This run uses the IHP SG13G2 PDK with a modified .lib file. The gates' delay, capacitance and power values were changed, so the results differ from those of the original IHP SG13G2. The other PDK files (.lef, .gds, wire RC) are unchanged.

<file path="config.mk">
export PLATFORM = ihp-sg13g2
export DESIGN_NAME = dac_wr_arb
export DESIGN_NICKNAME = d
export VERILOG_FILES = /design/src/rtl/dac_wr_arb.sv
export SDC_FILE = /design/constraint.sdc
export NUM_CORES = 1
export LEC_CHECK = 0
export ABC_AREA = 1
export BUFFER_PORTS_ARGS = -buffer_cell sg13g2_buf_2
export CAP_MARGIN = 20
export CORE_AREA = 20 20 83 86
export DETAILED_ROUTE_END_ITERATION = 8
export DIE_AREA = 0 0 103 106
export LIB_FILES = /design/modified/sg13g2_stdcell_typ_1p20V_25C.lib
export PLACE_DENSITY = 0.89
export SYNTH_ARGS = -nofsm -noshare
export SYNTH_HDL_FRONTEND = slang
export SYNTH_SLANG_ARGS = --single-unit
</file>
<file path="constraint.sdc">
create_clock -name clk -period 1.79 [get_ports clk]
set_clock_uncertainty 0.05 [all_clocks]
set_input_delay 0.537 -clock clk [delete_from_list [all_inputs] [get_ports clk]]
set_output_delay 0.537 -clock clk [all_outputs]
set_load 0.01 [all_outputs]
</file>
<file path="src/rtl/dac_wr_arb.sv">
// Purpose: round-robin arbiter serialising two requesters onto one parallel DAC write port.
// Latency: grant on the sampling edge; ack in the last HOLD cycle, SETUP+WR_LOW+HOLD cycles after grant.
// Backpressure: a requester holds req until its ack; losers and later requests wait in IDLE.
module dac_wr_arb #(
  parameter int SETUP_CYC  = 2,
  parameter int WR_LOW_CYC = 3,
  parameter int HOLD_CYC   = 2,
  parameter int SKIP_DUP   = 0
) (
  input  logic       clk,
  input  logic       rst_n,
  input  logic       req0,
  input  logic       req1,
  input  logic [1:0] addr0,
  input  logic [1:0] addr1,
  input  logic [7:0] data0,
  input  logic [7:0] data1,
  output logic       ack0,
  output logic       ack1,
  output logic       busy,
  output logic       da1_wr,
  output logic [1:0] da1_a,
  output logic [7:0] da1_din
);

  typedef enum logic [1:0] {IDLE, SETUP, STROBE, HOLD} state_t;

  // Phase counter counts down from (phase length - 1) to zero.
  localparam logic [3:0] SETUP_LAST = 4'(SETUP_CYC - 1);
  localparam logic [3:0] WR_LAST    = 4'(WR_LOW_CYC - 1);
  localparam logic [3:0] HOLD_LAST  = 4'(HOLD_CYC - 1);

  state_t     state;
  logic [3:0] phase;
  logic       gnt_id;     // requester owning the current transaction
  logic       last_id;    // requester served most recently
  logic [7:0] shadow [4];
  logic [3:0] shadow_vld;

  logic       pick;
  logic [1:0] pick_addr;
  logic [7:0] pick_data;
  logic       grant_ok;
  logic       dup;

  assign busy = (state != IDLE);

  // Arbitration: round-robin when both request, otherwise whoever asks.
  // Grants are withheld while an ack is on the wires: after a skipped
  // write the requester still holds req in that cycle, and sampling it
  // would replay the request it is about to drop.
  always_comb begin
    pick      = 1'b0;
    pick_addr = addr0;
    pick_data = data0;
    dup       = 1'b0;
    grant_ok  = 1'b0;
    if (req0 && req1) begin
      pick = ~last_id;
    end else begin
      pick = req1;
    end
    if (pick) begin
      pick_addr = addr1;
      pick_data = data1;
    end
    dup      = (SKIP_DUP != 0) && shadow_vld[pick_addr] && (shadow[pick_addr] == pick_data);
    grant_ok = (state == IDLE) && (req0 || req1) && !ack0 && !ack1;
  end

  // Write sequencer: grant, SETUP -> STROBE -> HOLD with registered strobe and acks.
  always_ff @(posedge clk or negedge rst_n) begin
    if (!rst_n) begin
      state      <= IDLE;
      phase      <= 4'd0;
      gnt_id     <= 1'b0;
      last_id    <= 1'b1;
      ack0       <= 1'b0;
      ack1       <= 1'b0;
      da1_wr     <= 1'b1;
      da1_a      <= 2'd0;
      da1_din    <= 8'h00;
      shadow_vld <= 4'b0000;
      for (int i = 0; i < 4; i++) begin
        shadow[i] <= 8'h00;
      end
    end else begin
      ack0 <= 1'b0;
      ack1 <= 1'b0;
      case (state)
        IDLE: begin
          if (grant_ok) begin
            last_id <= pick;
            gnt_id  <= pick;
            if (dup) begin
              // Channel already holds this code: acknowledge without a bus cycle.
              ack0 <= ~pick;
              ack1 <= pick;
            end else begin
              da1_a   <= pick_addr;
              da1_din <= pick_data;
              state   <= SETUP;
              phase   <= SETUP_LAST;
            end
          end
        end
        SETUP: begin
          if (phase == 4'd0) begin
            state              <= STROBE;
            phase              <= WR_LAST;
            da1_wr             <= 1'b0;
            shadow[da1_a]      <= da1_din;
            shadow_vld[da1_a]  <= 1'b1;
          end else begin
            phase <= phase - 4'd1;
          end
        end
        STROBE: begin
          if (phase == 4'd0) begin
            state  <= HOLD;
            phase  <= HOLD_LAST;
            da1_wr <= 1'b1;
            if (HOLD_LAST == 4'd0) begin
              ack0 <= ~gnt_id;
              ack1 <= gnt_id;
            end
          end else begin
            phase <= phase - 4'd1;
          end
        end
        HOLD: begin
          if (phase == 4'd0) begin
            state <= IDLE;
          end else begin
            phase <= phase - 4'd1;
            if (phase == 4'd1) begin
              ack0 <= ~gnt_id;
              ack1 <= gnt_id;
            end
          end
        end
        default: begin
          state  <= IDLE;
          da1_wr <= 1'b1;
        end
      endcase
    end
  end

endmodule

</file>
<file path="ihp-sg13g2_excerpts/config.mk">
# Excerpt of ihp-sg13g2/config.mk
# A value set with ?= is a default, which the design's own settings replace.
export DONT_USE_CELLS += \
sg13g2_lgcp_1 \
sg13g2_sighold \
sg13g2_slgcp_1 \
sg13g2_dfrbp_2
export CORE_MARGIN ?= 17.5
export PLACE_DENSITY ?= 0.65
export MIN_ROUTING_LAYER    ?= Metal2
export MAX_ROUTING_LAYER    ?= Metal5
</file>
<file path="ihp-sg13g2_excerpts/tech.lef">
# Excerpt of ihp-sg13g2/lef/sg13g2_tech.lef
LAYER Metal2
  TYPE ROUTING ;
  DIRECTION VERTICAL ;
  PITCH 0.48 ;
  WIDTH 0.20 ;
END Metal2
LAYER Metal3
  TYPE ROUTING ;
  DIRECTION HORIZONTAL ;
  PITCH 0.42 ;
  WIDTH 0.20 ;
END Metal3
LAYER Metal4
  TYPE ROUTING ;
  DIRECTION VERTICAL ;
  PITCH 0.48 ;
  WIDTH 0.20 ;
END Metal4
LAYER Metal5
  TYPE ROUTING ;
  DIRECTION HORIZONTAL ;
  PITCH 0.42 ;
  WIDTH 0.20 ;
END Metal5
# Excerpt of ihp-sg13g2/lef/sg13g2_stdcell.lef
SITE CoreSite
  CLASS CORE ;
  SIZE 0.48 BY 3.78 ;
END CoreSite
</file>
<file path="ihp-sg13g2_excerpts/setRC.tcl">
# Excerpt of ihp-sg13g2/setRC.tcl
# kohm/um and pF/um, for estimates until the routed wires are extracted.
set_layer_rc -layer Metal2 -resistance 2.53519E-03 -capacitance 1.69121E-04
set_layer_rc -layer Metal3 -resistance 1.54329E-03 -capacitance 1.82832E-04
set_layer_rc -layer Metal4 -resistance 6.31424E-04 -capacitance 1.66454E-04
set_layer_rc -layer Metal5 -resistance 6.84051E-04 -capacitance 8.57431E-05
set_wire_rc -signal -resistance 2.07259E-03 -capacitance 1.73072E-04
set_wire_rc -clock -resistance 2.48603E-03 -capacitance 1.44812E-04
</file>
<file path="ihp-sg13g2_excerpts/modified/cells.lib">
/* modified .lib (not the original values) */
/* An excerpt, not the whole library; the values are the modified ones that the flow read. It holds,
   for a selection of cell families, the type with the most instances after synthesis of run 1. Some
   cells of the worst setup path after layout of run 1 are included. Delay tables are given for some
   arcs of that path, cut to the rows and columns near its slews and loads. Further tables are
   examples, with their first few index points only. Everything else is left out. */
/* /design/modified/sg13g2_stdcell_typ_1p20V_25C.lib (modified) */
library (sg13g2_stdcell_typ_1p20V_25C) {
  delay_model : table_lookup;
  capacitive_load_unit (1,pf);
  leakage_power_unit : "1pW";
  time_unit : "1ns";
  voltage_unit : "1V";
  nom_voltage : 1.2;
  power_lut_template (POWER_7x7ds1) {
    variable_1 : input_transition_time;
    variable_2 : total_output_net_capacitance;
  }
  lu_table_template (TIMING_DELAY_7x7ds1) {
    variable_1 : input_net_transition;
    variable_2 : total_output_net_capacitance;
  }
  power_lut_template (passive_POWER_7x1ds1) {
    variable_1 : input_transition_time;
  }
  cell (sg13g2_a21oi_1) {
    area : 9.072;
    cell_leakage_power : 152.254;
    pin (Y) {
      direction : "output";
      function : "!((A1*A2)+B1)";
      timing () {
        related_pin : "A1";
        timing_sense : negative_unate;
        timing_type : combinational;
        cell_rise (TIMING_DELAY_7x7ds1) {
          index_1 ("0.0186, 0.0966, 0.174");
          index_2 ("0.001, 0.0234, 0.039");
          values ( \
            "0.0501939, 0.191212, 0.287548", \
            "0.0777331, 0.225943, 0.322732", \
            "0.0928082, 0.255144, 0.353164" \
          );
        }
      }
    }
    pin (A1) {
      direction : "input";
      capacitance : 0.00415921;
      rise_capacitance : 0.00412057;
      fall_capacitance : 0.00419785;
    }
    pin (A2) {
      direction : "input";
      capacitance : 0.0042083;
      rise_capacitance : 0.00427223;
      fall_capacitance : 0.00414436;
    }
    pin (B1) {
      direction : "input";
      capacitance : 0.00397204;
      rise_capacitance : 0.00406934;
      fall_capacitance : 0.00387475;
    }
  }
  cell (sg13g2_and2_1) {
    area : 9.072;
    cell_leakage_power : 156.875;
    pin (X) {
      direction : "output";
      function : "(A*B)";
      timing () {
        related_pin : "A";
        timing_sense : positive_unate;
        timing_type : combinational;
        cell_rise (TIMING_DELAY_7x7ds1) {
          index_1 ("0.0186, 0.0966");
          index_2 ("0.001, 0.0234, 0.039");
          values ( \
            "0.10475, 0.21343, 0.28248", \
            "0.15561, 0.265827, 0.334758" \
          );
        }
      }
    }
    pin (A) {
      direction : "input";
      capacitance : 0.00292394;
      rise_capacitance : 0.00292603;
      fall_capacitance : 0.00292185;
    }
    pin (B) {
      direction : "input";
      capacitance : 0.00291654;
      rise_capacitance : 0.00297792;
      fall_capacitance : 0.00285515;
    }
  }
  cell (sg13g2_buf_2) {
    area : 9.072;
    pin (X) {
      direction : "output";
      function : "A";
      timing () {
        related_pin : "A";
        timing_sense : positive_unate;
        timing_type : combinational;
        cell_fall (TIMING_DELAY_7x7ds1) {
          index_1 ("0.0966, 0.174, 0.3294");
          index_2 ("0.001, 0.0468");
          values ( \
            "0.111928, 0.184171", \
            "0.139359, 0.213793", \
            "0.178059, 0.257965" \
          );
        }
      }
    }
    pin (A) {
      direction : "input";
      capacitance : 0.00301215;
      rise_capacitance : 0.00306245;
      fall_capacitance : 0.00296185;
    }
  }
  cell (sg13g2_buf_4) {
    area : 14.5152;
    cell_leakage_power : 377.836;
    pin (X) {
      direction : "output";
      function : "A";
    }
    pin (A) {
      direction : "input";
      capacitance : 0.00425747;
      rise_capacitance : 0.00443808;
      fall_capacitance : 0.00407688;
    }
  }
  cell (sg13g2_dfrbpq_1) {
    area : 48.9888;
    cell_leakage_power : 633.04;
    pin (Q) {
      direction : "output";
      function : "IQ";
      timing () {
        related_pin : "CLK";
        timing_sense : non_unate;
        timing_type : rising_edge;
        cell_fall (TIMING_DELAY_7x7ds1) {
          index_1 ("0.0186, 0.0966");
          index_2 ("0.0234, 0.039");
          values ( \
            "0.296948, 0.346098", \
            "0.350531, 0.399876" \
          );
        }
      }
    }
    pin (CLK) {
      direction : "input";
      capacitance : 0.00371137;
      rise_capacitance : 0.00397893;
      fall_capacitance : 0.00339922;
      internal_power () {
        rise_power (passive_POWER_7x1ds1) {
          index_1 ("0.0186, 0.0966");
          values ( \
            "0.0145818, 0.0140719" \
          );
        }
      }
    }
    pin (D) {
      direction : "input";
      capacitance : 0.00190229;
      rise_capacitance : 0.00188877;
      fall_capacitance : 0.00191582;
    }
    pin (RESET_B) {
      direction : "input";
      capacitance : 0.00681612;
      rise_capacitance : 0.00682943;
      fall_capacitance : 0.00680503;
    }
    ff (IQ,IQN) {
      clear : "RESET_B'";
      clocked_on : "CLK";
      next_state : "D";
    }
  }
  cell (sg13g2_inv_1) {
    area : 5.4432;
    cell_leakage_power : 76.2339;
    pin (Y) {
      direction : "output";
      function : "!(A)";
      timing () {
        related_pin : "A";
        timing_sense : negative_unate;
        timing_type : combinational;
        cell_fall (TIMING_DELAY_7x7ds1) {
          index_1 ("0.0966, 0.174");
          index_2 ("0.0234, 0.039");
          values ( \
            "0.139063, 0.183469", \
            "0.179236, 0.231483" \
          );
        }
      }
      internal_power () {
        related_pin : "A";
        rise_power (POWER_7x7ds1) {
          index_1 ("0.0186, 0.0966");
          index_2 ("0.001, 0.0234");
          values ( \
            "0.00156392, 0.00201111", \
            "0.00156346, 0.00176218" \
          );
        }
      }
    }
    pin (A) {
      direction : "input";
      capacitance : 0.00430117;
      rise_capacitance : 0.0043788;
      fall_capacitance : 0.00422357;
    }
  }
  cell (sg13g2_nand2_1) {
    area : 7.2576;
    cell_leakage_power : 103.182;
    pin (Y) {
      direction : "output";
      function : "!(A*B)";
      timing () {
        related_pin : "A";
        timing_sense : negative_unate;
        timing_type : combinational;
        cell_rise (TIMING_DELAY_7x7ds1) {
          index_1 ("0.0186, 0.0966, 0.174");
          index_2 ("0.001, 0.0234");
          values ( \
            "0.0206734, 0.0790429", \
            "0.0397721, 0.117857", \
            "0.0493032, 0.14861" \
          );
        }
      }
      internal_power () {
        related_pin : "B";
        rise_power (POWER_7x7ds1) {
          index_1 ("0.0186, 0.0966, 0.174");
          index_2 ("0.001, 0.0234");
          values ( \
            "0.00180306, 0.00193944", \
            "0.00166205, 0.00181361", \
            "0.00176959, 0.00175661" \
          );
        }
      }
    }
    pin (A) {
      direction : "input";
      capacitance : 0.00430004;
      rise_capacitance : 0.00436218;
      fall_capacitance : 0.00423789;
    }
    pin (B) {
      direction : "input";
      capacitance : 0.0044374;
      rise_capacitance : 0.00461308;
      fall_capacitance : 0.0042617;
    }
  }
  cell (sg13g2_nor2_2) {
    area : 10.8864;
    cell_leakage_power : 218.937;
    pin (Y) {
      direction : "output";
      function : "!(A+B)";
      timing () {
        related_pin : "A";
        timing_sense : negative_unate;
        timing_type : combinational;
        cell_rise (TIMING_DELAY_7x7ds1) {
          index_1 ("0.0966, 0.174");
          index_2 ("0.001, 0.0234");
          values ( \
            "0.0683736, 0.149219", \
            "0.0813035, 0.175196" \
          );
        }
      }
    }
    pin (A) {
      direction : "input";
      capacitance : 0.00766038;
      rise_capacitance : 0.00760003;
      fall_capacitance : 0.00772073;
    }
    pin (B) {
      direction : "input";
      capacitance : 0.0073977;
      rise_capacitance : 0.00759148;
      fall_capacitance : 0.00720391;
    }
  }
  cell (sg13g2_o21ai_1) {
    area : 9.072;
    cell_leakage_power : 172.23;
    pin (Y) {
      direction : "output";
      function : "!((A1+A2)*B1)";
      timing () {
        related_pin : "A1";
        timing_sense : negative_unate;
        timing_type : combinational;
        cell_rise (TIMING_DELAY_7x7ds1) {
          index_1 ("0.0186, 0.0966, 0.174");
          index_2 ("0.001, 0.0234");
          values ( \
            "0.0701836, 0.234808", \
            "0.100116, 0.268834", \
            "0.119578, 0.297953" \
          );
        }
      }
    }
    pin (A1) {
      direction : "input";
      capacitance : 0.00472017;
      rise_capacitance : 0.00484985;
      fall_capacitance : 0.00459049;
    }
    pin (A2) {
      direction : "input";
      capacitance : 0.00467684;
      rise_capacitance : 0.00493856;
      fall_capacitance : 0.00441512;
    }
    pin (B1) {
      direction : "input";
      capacitance : 0.00449348;
      rise_capacitance : 0.00461947;
      fall_capacitance : 0.0043675;
    }
  }
  cell (sg13g2_xnor2_1) {
    area : 14.5152;
    cell_leakage_power : 391.482;
    pin (Y) {
      direction : "output";
      function : "!(A^B)";
      timing () {
        related_pin : "A";
        timing_sense : non_unate;
        timing_type : combinational;
        cell_rise (TIMING_DELAY_7x7ds1) {
          index_1 ("0.0186, 0.0966");
          index_2 ("0.001, 0.0234");
          values ( \
            "0.0783304, 0.268438", \
            "0.11799, 0.31476" \
          );
        }
      }
    }
    pin (A) {
      direction : "input";
      capacitance : 0.00590288;
      rise_capacitance : 0.00593773;
      fall_capacitance : 0.00586803;
    }
    pin (B) {
      direction : "input";
      capacitance : 0.00534273;
      rise_capacitance : 0.00536509;
      fall_capacitance : 0.00532036;
    }
  }
}
</file>
The following results are with the modified .lib, not the original.
* Word-level counts from Yosys, hierarchy flattened *
Cells that the tools add are included.
Widths: inputs -> output; s select.

storage, ports and cells
  memories kept = 0
  bits in latches = 0
  word-level logic and storage cells = 58
  memory bits (read-only) = 0
  input bits = 24
  bits in writable memories = 0
  register bits = 21
  output and inout bits = 14

operators by class
  multiply operators = 0
  order comparisons = 0
  bitwise gates (word level) = 2
  shift operators = 0
  reduce and logical (&&, ||, !) cells = 15
  muxes and demuxes = 22
  $add $sub $neg = 1
  equality and inequality tests = 9
  divide/modulo/power cells = 0

operators with widths
  operator             count
  $mux 4               4
  $pmux 4 s4           1
  $mux 2               5
  $ne 2x2->1 const B   5
  $mux 1               9
  $mux 8               1
  $pmux 2 s4           1
  $eq 2x2->1 const B   2
  $eq 4x1->1 const B   1
  $logic_and 1x1->1    4
  $logic_not 4->1      1
  $reduce_and 2->1     2
  $reduce_and 4->1     1
  $reduce_bool 2->1    2
  $sub 4x1->4 const B  1
  $reduce_and 3->1     1
  $eq 2x1->1 const B   1
  $logic_not 1->1      2
  $logic_not 2->1      1
  $not 1->1            2
  $pmux 1 s2           1
  $logic_or 1x1->1     1

* Logic depth before layout (Yosys ltp) *
Gate-level depths: netlist of run 1.

  depth after elaboration = 6
  mapped depth = 8

* Worst setup path before layout of run 1 *
Ideal clock, no wire load.

  kind = input port to flip-flop
  start = in req1
  end = reg da1_a[0]
  stages = 7
  path slack = 0.559 ns
  buffers on the path = 2
  required time = 1.574 ns
  arrival time = 1.014 ns
  setup time = 0.166 ns
  cells stage by stage = inv_1 -> nand2b_1 -> nand3_1 -> buf_4 -> buf_8 -> nand2_1 -> nand2_1

on the way
  word-level cells in the longest chain between the ends = 5
  elaborated cells on any way between the ends = 8

ends and longest elaborated chain
  item                             line  source
  start: declaration               13    input logic req1,
  $logic_or 1x1->1                 68    grant_ok = (state == IDLE) && (req0 || req1) && !ack0 && !ack1;
  $logic_and 1x1->1 (3 in series)  68
  $reduce_and 2->1 (no line)       -
  end signal: assignment           100   da1_a <= pick_addr;
  end: declaration                 22    output logic [1:0] da1_a,

Parallel ways exist; a longest one is shown, timed or not.
A chain may end at the register's enable or synchronous reset.

* Worst setup path after layout of run 1 *
  start = reg state[0]
  end = out busy

on the way
  word-level cells in the longest chain between the ends = 1

ends and longest elaborated chain
  item                      line  source
  start: declaration        33    state_t state;
  start signal: assignment  74    state <= IDLE;
  start signal: assignment  102   state <= SETUP;
  start signal: assignment  109   state <= STROBE;
  $reduce_bool 2->1         46    assign busy = (state != IDLE);
  end: declaration          20    output logic busy,

No other way between the ends.

* Cells and area after synthesis of run 1, for the excerpt's cell types *
instances and area
  cell type                     count  area (µm²)
  nand2_1                       45     326.6
  dfrbpq_1                      21     1,028.8
  inv_1                         10     54.4
  nor2_2                        3      32.7
  o21ai_1                       3      27.2
  buf_4                         2      29.0
  xnor2_1                       2      29.0
  a21oi_1                       1      9.1
  and2_1                        1      9.1
  buf_2                         1      9.1
  types not in the excerpt (7)  47     439.1
  total                         136    1,994.0

* Worst setup path after layout of run 1, arc by arc *
With extracted wires. A load is pins plus wire; the timer also models wire resistance, so a delay can differ from the table's value at that load.

start of the path
  kind = flip-flop to output port
  clock arrival at the launching flip-flop = 0.2493 ns

arcs
  cell type  arc       edge in and out  wire delay to the input (ns)  input transition (ns)  fanout  output load (pF)  arc delay (ns)
  dfrbpq_1   CLK -> Q  rise -> fall     0.0000                        0.0936                 5       0.0302            0.3697
  nor2_2     A -> Y    fall -> rise     0.0005                        0.1393                 4       0.0229            0.1614
  inv_1      A -> Y    rise -> fall     0.0001                        0.1347                 5       0.0279            0.1724
  buf_2      A -> X    fall -> fall     0.0003                        0.1287                 1       0.0128            0.1420

at the end point
  arrival time = 1.0959 ns
  required time = 1.2030 ns
  path slack = 0.1071 ns

The following results are with the modified .lib, not the original.
==> results of run 1 <==
==> cell type report <==
| type | instances | area [µm²] | area share |
|---|---|---|---|
| clock buffer | 5 | 45.4 | 0.0190 |
| clock inverter | 3 | 16.3 | 0.00683 |
| inverter | 11 | 65.3 | 0.0273 |
| multi-input combinational | 100 | 838 | 0.351 |
| sequential | 21 | 1030 | 0.430 |
| timing repair buffer | 45 | 397 | 0.166 |
==> kinds of logic (layout without fill, tap and decap cells) <==
logic type	after synthesis	after routing	synth area share
buffers and inverters	15	64	0.0637
flip-flops	21	21	0.516
AND/OR/NAND/NOR	94	94	0.388
XOR/XNOR	2	2	0.0146
AO/OA/AOI/OAI	4	4	0.0182
==> cells in the mapped netlist (all sizes together) <==
library cell | n | area [µm²]
a21oi | 1 | 9.07
and2 | 1 | 9.07
buf | 4 | 61.7
dfrbpq | 21 | 1030
inv | 11 | 65.3
nand2 | 45 | 327
nand2b | 23 | 209
nand3 | 17 | 154
nand4 | 1 | 10.9
nor2 | 6 | 54.4
nor2b | 1 | 9.07
o21ai | 3 | 27.2
xnor2 | 2 | 29.0
==> worst min path at each step <==
stage / slack (ns) / depth (start not counted) / endpoint / from
after floorplan: 0.31 / 1 / ack0 / gnt_id
after global placement: 0.33 / 1 / ack0 / gnt_id
after detailed placement: 0.34 / 2 / da1_din[4] / da1_din[4]
after CTS: 0.37 / 2 / da1_din[4] / da1_din[4]
after global routing: 0.38 / 2 / da1_wr / da1_wr
final: 0.37 / 2 / da1_wr / da1_wr
==> per-stage QoR <==
step / area [µm²] / hold WS (ns) / cells
2_1_floorplan: 1990 / 0.312 / 136
5_1_grt: 2390 / 0.385 / 185
6_report: 2390 / 0.368 / 185
3_5_place_dp: 2330 / 0.336 / 177
3_3_place_gp: 2330 / 0.326 / 177
4_1_cts: 2390 / 0.371 / 185
==> worst register-to-register path, stage delays in order, from the launching register on <==
cell	delay [ns]
dfrbpq_1	0.37
nor2_2	0.16
nand3_1	0.23
inv_4	0.07
buf_2	0.17
nand3_1	0.10
nand2_1	0.05
==> where the power goes <==
group | internal, mW | switching [mW] | total (mW)
Sequential | 1.21 | 0.108 | 1.32
Combinational | 0.297 | 0.406 | 0.703
Clock | 0.0855 | 0.123 | 0.209
Total | 1.59 | 0.637 | 2.23
==> layer usage <==
metal	vias up	share of wire	wire length, µm	track usage
Metal5	-	0	0	0
Metal4	0	0.0071	28	0
Metal3	11	0.45	1790	0.0866
Metal2	422	0.54	2150	0.143
Metal1	534	-	-	-
==> flip-flops by register name (all words and copies together) (netlist names) <==
name     cells
state        2
da1_wr       1
ack0         1
gnt_id       1
da1_a        2
last_id      1
da1_din      8
ack1         1
phase        4
==> results.cfg, run 1 <==
[status]
run_status = finished clean

[synth]
synth.avg_cell_area_um2 = 14.7
flip_flop_and_latch_count_after_synthesis = 21
netlist_area_um2 = 1990
netlist-cell-type-count = 17
synthesis.nets = 160
synth-seq-area-share = 0.516
ys.warnings.count = 1
post_synth_inst_count = 136

[floorplan]
ios = 38
tapCellCount = 0
core_um2 = 3770
die-area_um2 = 10900
die_height_um = 106
fp.dieW_um = 103
start_util = 0.528
rows = 16

[setup_path]
slowest_delay_ns = 0.37
crit_cells = 3
timing.reg2reg.setup_slack_ns = 0.42
cp_data_arrival_time_ns = 1.10
endpoint_of_the_worst_register_to_register_path = da1_din[2]
worst-path-buf-inv = 2
cp-start-kind = flop
path_max_fanout = 5
cpMaxStageDelayCell = dfrbpq_1
endpoint_kind = output pin
path_delay_family = flip-flops
worst_ep_required_time_ns = 1.20
cp-startpoint = state[0]
reg2reg_from = state[0]
path_cells = nor2_2 -> inv_1 -> buf_2
reg2regPathDepth = 6
timing.critical_path.to = busy
timing_worst_setup_path_type = flop to output pin

[timing]
fanout_violations = 0
relSlewSlack = 0.884
grt_setup_unrepaired = false
tightest_slew_ns = 0.290
hold_violations = 0
timing.final.crit_share = 0.940
maxSlewViolCount = 0
report.final.setup_viol = 0
setup_slack_ns = 0.107
setup-tns-final_ns = 0
clock.fmax_mhz = 594
final_period_minus_worst_setup_slack_ns = 1.68

[clocking]
cts.repair_timing.setup_buffer_count = 0
clock_sink_count = 21
cts_hold_repair.buffers = 0
htreeDepth = 2
clock-root-buffer = buf_2
cts-resized-gates = 0
clk_path_buf_depth = 2
clock_latency_ns = 0.25
tritoncts_clock_tree = done
clk_transition_reported_paths_ns = 0.09
cts_buffers = 5

[power]
powerDensity_nw_per_um2 = 931
leakage_nw = 116
power_mw = 2.23
vdd_drop_max_v = 0.0121

[detailed_routing]
drc = 0
wire_per_inst_um = 21.4
drt_first_pass_iters = 4
route.antenna.remaining_nets = 0
routed_wl_um = 3970
detailroute.via_count = 967
drt_iter0_drc = 80
avgViaCountPerCell = 5.23

[layout]
synthToLayoutAreaGrowth_pct = 19.9
diodes = 0
final_common_cell = nand2_1
drive_above_1_share = 0.259
layout.cells.most_common_list = nand2_1 (45), buf_2 (44), nand2b_1 (23)
design.final.nets = 208
utilization = 0.634
fillers = 221

[global_route]
grt_max_degree = 9
globalRouteOverflowTotal = 0
grt_first_pass_wirelength_um = 6520
grt_use_total = 0.0553
grt_pass1_vias = 1045
antenna_found_initial = 0

[placement]
detailedPlace.worstSlack_ns = 0.274
dpl.hpwl_um = 3300
place_congestion = 0.571
io_buffers = 37

[worst_hold_path]
min_path_type = flop to flop

[job]
drv_cap = 0
No activity file was read; power rests on OpenSTA's default activity.
==> inputs of run 2 (changes only) <==
--- a/config.mk
+++ b/config.mk
@@ -12,6 +12,7 @@
 export DETAILED_ROUTE_END_ITERATION = 8
 export DIE_AREA = 0 0 103 106
 export LIB_FILES = /design/modified/sg13g2_stdcell_typ_1p20V_25C.lib
+export MAX_ROUTING_LAYER = Metal4
 export PLACE_DENSITY = 0.89
 export SYNTH_ARGS = -nofsm -noshare
 export SYNTH_HDL_FRONTEND = slang
The following results are with the modified .lib, not the original.
==> run 2 against run 1 <==
- first-iteration DRC count is 16% lower
- flip-flop and latch count did not move
- clock-buffer cell count did not move
- clock power barely moved
- sequential share of layout area did not move
- largest cell class unchanged
==> results.cfg, run 2 (synthesis results as in run 1) <==
[clocking]
tritoncts_clock_tree = done
cts-resized-gates = 0
cts_hold_repair.buffers = 0
htreeDepth = 2
clock_sink_count = 21
cts.repair_timing.setup_buffer_count = 0
cts_buffers = 5
clk_path_buf_depth = 2
clock_latency_ns = 0.25
clk_transition_reported_paths_ns = 0.10
clock-root-buffer = buf_2

[layout]
final_common_cell = nand2_1
largestRegisters = da1_din: 8 flops, phase: 4 flops
drive_above_1_share = 0.259
layout.cells.most_common_list = nand2_1 (45), buf_2 (44), nand2b_1 (23)
finalInstanceArea_um2 = 2390
largest_register_ff_count = 8
max_flop_register = da1_din
design.final.nets = 208
synthToLayoutAreaGrowth_pct = 19.9
diodes = 0

[worst_hold_path]
hold_start = da1_wr
min_path_type = flop to flop

[timing]
timing.final.crit_share = 0.943
relSlewSlack = 0.883
clock.fmax_mhz = 593
maxSlewViolCount = 0
hold_violations = 0
grt_setup_unrepaired = false
report.final.setup_viol = 0
tightest_slew_ns = 0.293
final_period_minus_worst_setup_slack_ns = 1.69
fanout_violations = 0
setup-tns-final_ns = 0

[detailed_routing]
drt_iter0_drc = 67
routed_wl_um = 3970
drt_first_pass_iters = 4
drc = 0
highest_layer = Metal4
wirelength_metal2_um = 2160
detailroute.via_count = 966
route.antenna.remaining_nets = 0
avgViaCountPerCell = 5.22
detailroute.wirelength.metal4_um = 27
wire_per_inst_um = 21.4
route.metal3.wl_um = 1780

[job]
drv_cap = 0

[placement]
dpl.hpwl_um = 3300
io_buffers = 37
place_area_um2 = 2330
place_congestion = 0.715

[setup_path]
path_max_fanout = 5
cp_data_arrival_time_ns = 1.10
cp-startpoint = state[0]
timing_worst_setup_path_type = flop to output pin
reg2reg_from = state[0]
reg2regPathDepth = 6
timing.critical_path.to = busy
endpoint_of_the_worst_register_to_register_path = da1_din[2]
worst_ep_required_time_ns = 1.20
endpoint_kind = output pin
cp-start-kind = flop
timing.reg2reg.setup_slack_ns = 0.42

[power]
power_switching_mw = 0.638
powerDensity_nw_per_um2 = 932
internal-power_mw = 1.59
vdd_drop_max_v = 0.0121
power_mw = 2.23
comb_power_share = 0.316
power_switching_share = 0.286
p_seq_frac = 0.590
share_clk_of_total_power = 0.094
leakage_nw = 116

[floorplan]
rows = 16
die-area_um2 = 10900
ios = 38
tapCellCount = 0
fp.dieW_um = 103
start_util = 0.528
core_um2 = 3770
die_height_um = 106

[global_route]
grt_use_total = 0.0776
grt_pass1_vias = 1052
globalRouteOverflowTotal = 0
antenna_found_initial = 0
grt_max_degree = 9
grt_first_pass_wirelength_um = 6520

[status]
run_status = finished clean
run 2: cell counts in the layout (fill, tap and decap cells not counted):
Identical to the previous run, type by type.
run 2: worst min path at each step:
| stage | end | depth (start not counted) |
|---|---|---|
| final | da1_wr | 2 |
| after global routing | da1_wr | 2 |
| after floorplan | ack0 | 1 |
| after CTS | da1_din[4] | 2 |
| after global placement | ack0 | 1 |
| after detailed placement | da1_din[4] | 2 |
run 2: metal layers:
metal / GRT usage / up-vias
Metal5: - / -
Metal3: 0.0869 / 11
Metal1: - / 533
Metal2: 0.142 / 422
Metal4: 0 / 0
run 2: critical path, cell delays in order (launching register included):
cell,delay (ns)
dfrbpq_1,0.37
nor2_2,0.16
inv_1,0.17
buf_2,0.14
run 2: area by class of cell:
| type | count | area (µm²) |
|---|---|---|
| timing repair buffer | 45 | 397 |
| multi-input combinational | 100 | 838 |
| clock inverter | 3 | 16.3 |
| fill | 221 | 1380 |
| inverter | 11 | 65.3 |
| sequential | 21 | 1030 |
| clock buffer | 5 | 45.4 |
run 2: power groups by stage:
stage | Combinational (mW) | Clock (mW) | Sequential (mW)
3_3_place_gp | 0.677 | 0 | 1.33
4_1_cts | 0.708 | 0.209 | 1.32
6_report | 0.703 | 0.209 | 1.32
3_5_place_dp | 0.708 | 0 | 1.34
2_1_floorplan | 0.460 | 0 | 1.34
5_1_grt | 0.779 | 0.227 | 1.33
run 2: per-stage QoR:
stage                     utilization  hold WS, ns  setup WS, ns  cells
after CTS                       0.634        0.371         0.111    185
final                           0.634        0.368         0.102    185
after floorplan                     -        0.312         0.559    136
after global routing            0.634        0.385        0.0181    185
after global placement          0.617        0.326         0.321    177
after detailed placement        0.617        0.336         0.274    177
==> inputs of run 3 (changes only) <==
--- a/config.mk
+++ b/config.mk
@@ -13,7 +13,7 @@
 export DIE_AREA = 0 0 103 106
 export LIB_FILES = /design/modified/sg13g2_stdcell_typ_1p20V_25C.lib
 export MAX_ROUTING_LAYER = Metal4
-export PLACE_DENSITY = 0.89
+export PLACE_DENSITY = 0.8
 export SYNTH_ARGS = -nofsm -noshare
 export SYNTH_HDL_FRONTEND = slang
 export SYNTH_SLANG_ARGS = --single-unit
The following results are with the modified .lib, not the original.
==> run 3 against run 2 <==
- setup slack better by 0.025 ns
- maximum frequency up 1.5%
- die area unchanged
- via count up 0.31%
- clock power about the same
- non-clock buffer count up 1
- first-iteration DRC count up 31%
- register-to-register slack worse by 0.04 ns
- clock-buffer cell count unchanged
- routed wire length down 0.96%
==> results.cfg, run 3 (synthesis results as in run 1) <==
[status]
run_status = finished clean

[setup_path]
cp-start-kind = flop
timing.reg2reg.setup_slack_ns = 0.38
endpoint_of_the_worst_register_to_register_path = da1_din[3]
reg2regPathDepth = 6
reg2reg_from = state[0]
endpoint_kind = output pin
worst_ep_required_time_ns = 1.20
timing_worst_setup_path_type = flop to output pin
cp_data_arrival_time_ns = 1.08
path_max_fanout = 5

[detailed_routing]
drt_first_pass_iters = 4
drt_iter0_drc = 88
highest_layer = Metal4
avgViaCountPerCell = 5.21
detailroute.via_count = 969
wirelength_metal2_um = 2160
drc = 0
routed_wl_um = 3930
detailroute.wirelength.metal4_um = 84
route.antenna.remaining_nets = 0
wire_per_inst_um = 21.1
route.metal3.wl_um = 1680

[timing]
fanout_violations = 0
grt_setup_unrepaired = false
report.final.setup_viol = 0
maxSlewViolCount = 0
hold_violations = 0
setup-tns-final_ns = 0
timing.final.crit_share = 0.929
relSlewSlack = 0.873
tightest_slew_ns = 0.318
clock.fmax_mhz = 601
final_period_minus_worst_setup_slack_ns = 1.66

[global_route]
grt_max_degree = 9
grt_first_pass_wirelength_um = 6470
grt_pass1_vias = 1020
antenna_found_initial = 0
globalRouteOverflowTotal = 0
grt_use_total = 0.0781

[layout]
layout.cells.most_common_list = nand2_1 (45), buf_2 (45), nand2b_1 (23)
finalInstanceArea_um2 = 2400
largest_register_ff_count = 8
drive_above_1_share = 0.263
max_flop_register = da1_din
design.final.nets = 209
synthToLayoutAreaGrowth_pct = 20.4
diodes = 0
utilization = 0.636
largestRegisters = da1_din: 8 flops, phase: 4 flops

[clocking]
clk_path_buf_depth = 2
clock_latency_ns = 0.25
htreeDepth = 2
cts.repair_timing.setup_buffer_count = 0
cts_hold_repair.buffers = 0
clk_transition_reported_paths_ns = 0.09
tritoncts_clock_tree = done
cts_buffers = 5
clock-root-buffer = buf_2
clock_sink_count = 21
cts-resized-gates = 0

[power]
power_switching_share = 0.282
powerDensity_nw_per_um2 = 925
internal-power_mw = 1.59
p_seq_frac = 0.590
leakage_nw = 119
power_switching_mw = 0.625
comb_power_share = 0.316
share_clk_of_total_power = 0.094
vdd_drop_max_v = 0.0108

[worst_hold_path]
hold_path_end = da1_din[5]
hold_start = da1_din[5]
whs_path_depth = 2
min_path_type = flop to flop

[placement]
place_congestion = 0.723
place_area_um2 = 2340
dpl.hpwl_um = 3250
io_buffers = 37

[floorplan]
die_height_um = 106
ios = 38
start_util = 0.528
tapCellCount = 0
die-area_um2 = 10900
fp.dieW_um = 103
rows = 16
core_um2 = 3770

[job]
drv_cap = 0
run 3: worst max path at each step:
stage          slack (ns)  cells after the start          to     start
6_report             0.13                      3        busy  state[0]
5_1_grt              0.02                      3        busy  state[0]
4_1_cts              0.10                      3        busy  state[0]
3_5_place_dp         0.19                      8  da1_din[6]      req1
3_3_place_gp         0.25                      8  da1_din[3]      req1
2_1_floorplan        0.56                      7    da1_a[0]      req1
run 3: cell type report:
| class | instances | area (µm²) |
|---|---|---|
| Clock buffer | 5 | 45.4 |
| Sequential cell | 21 | 1030 |
| Fill cell | 204 | 1370 |
| Multi-Input combinational cell | 100 | 838 |
| Clock inverter | 3 | 16.3 |
| Timing Repair Buffer | 46 | 406 |
| Inverter | 11 | 65.3 |
run 3: layer usage:
metal / global-route usage / up-vias
Metal3: 0.0846 / 20
Metal1: - / 538
Metal2: 0.147 / 411
Metal4: 0 / 0
Metal5: - / -
run 3: power groups by stage:
stage | Sequential, mW | Clock [mW] | Combinational (mW)
3_3_place_gp | 1.33 | 0 | 0.682
6_report | 1.31 | 0.208 | 0.701
3_5_place_dp | 1.33 | 0 | 0.706
2_1_floorplan | 1.34 | 0 | 0.460
4_1_cts | 1.31 | 0.214 | 0.710
5_1_grt | 1.32 | 0.231 | 0.779
run 3: critical path, stage by stage, from the launching register on:
cell and delay, ns:
dfrbpq_1 0.36, nor2_2 0.16, inv_1 0.17, buf_2 0.14
run 3: per-stage QoR:
stage,hold WS (ns),std cells,total power [mW],worst slack (ns)
5_1_grt,0.386,186,2.33,0.0158
2_1_floorplan,0.312,136,1.80,0.559
3_3_place_gp,0.333,178,2.01,0.250
3_5_place_dp,0.334,178,2.04,0.186
4_1_cts,0.369,186,2.24,0.103
6_report,0.365,186,2.22,0.127
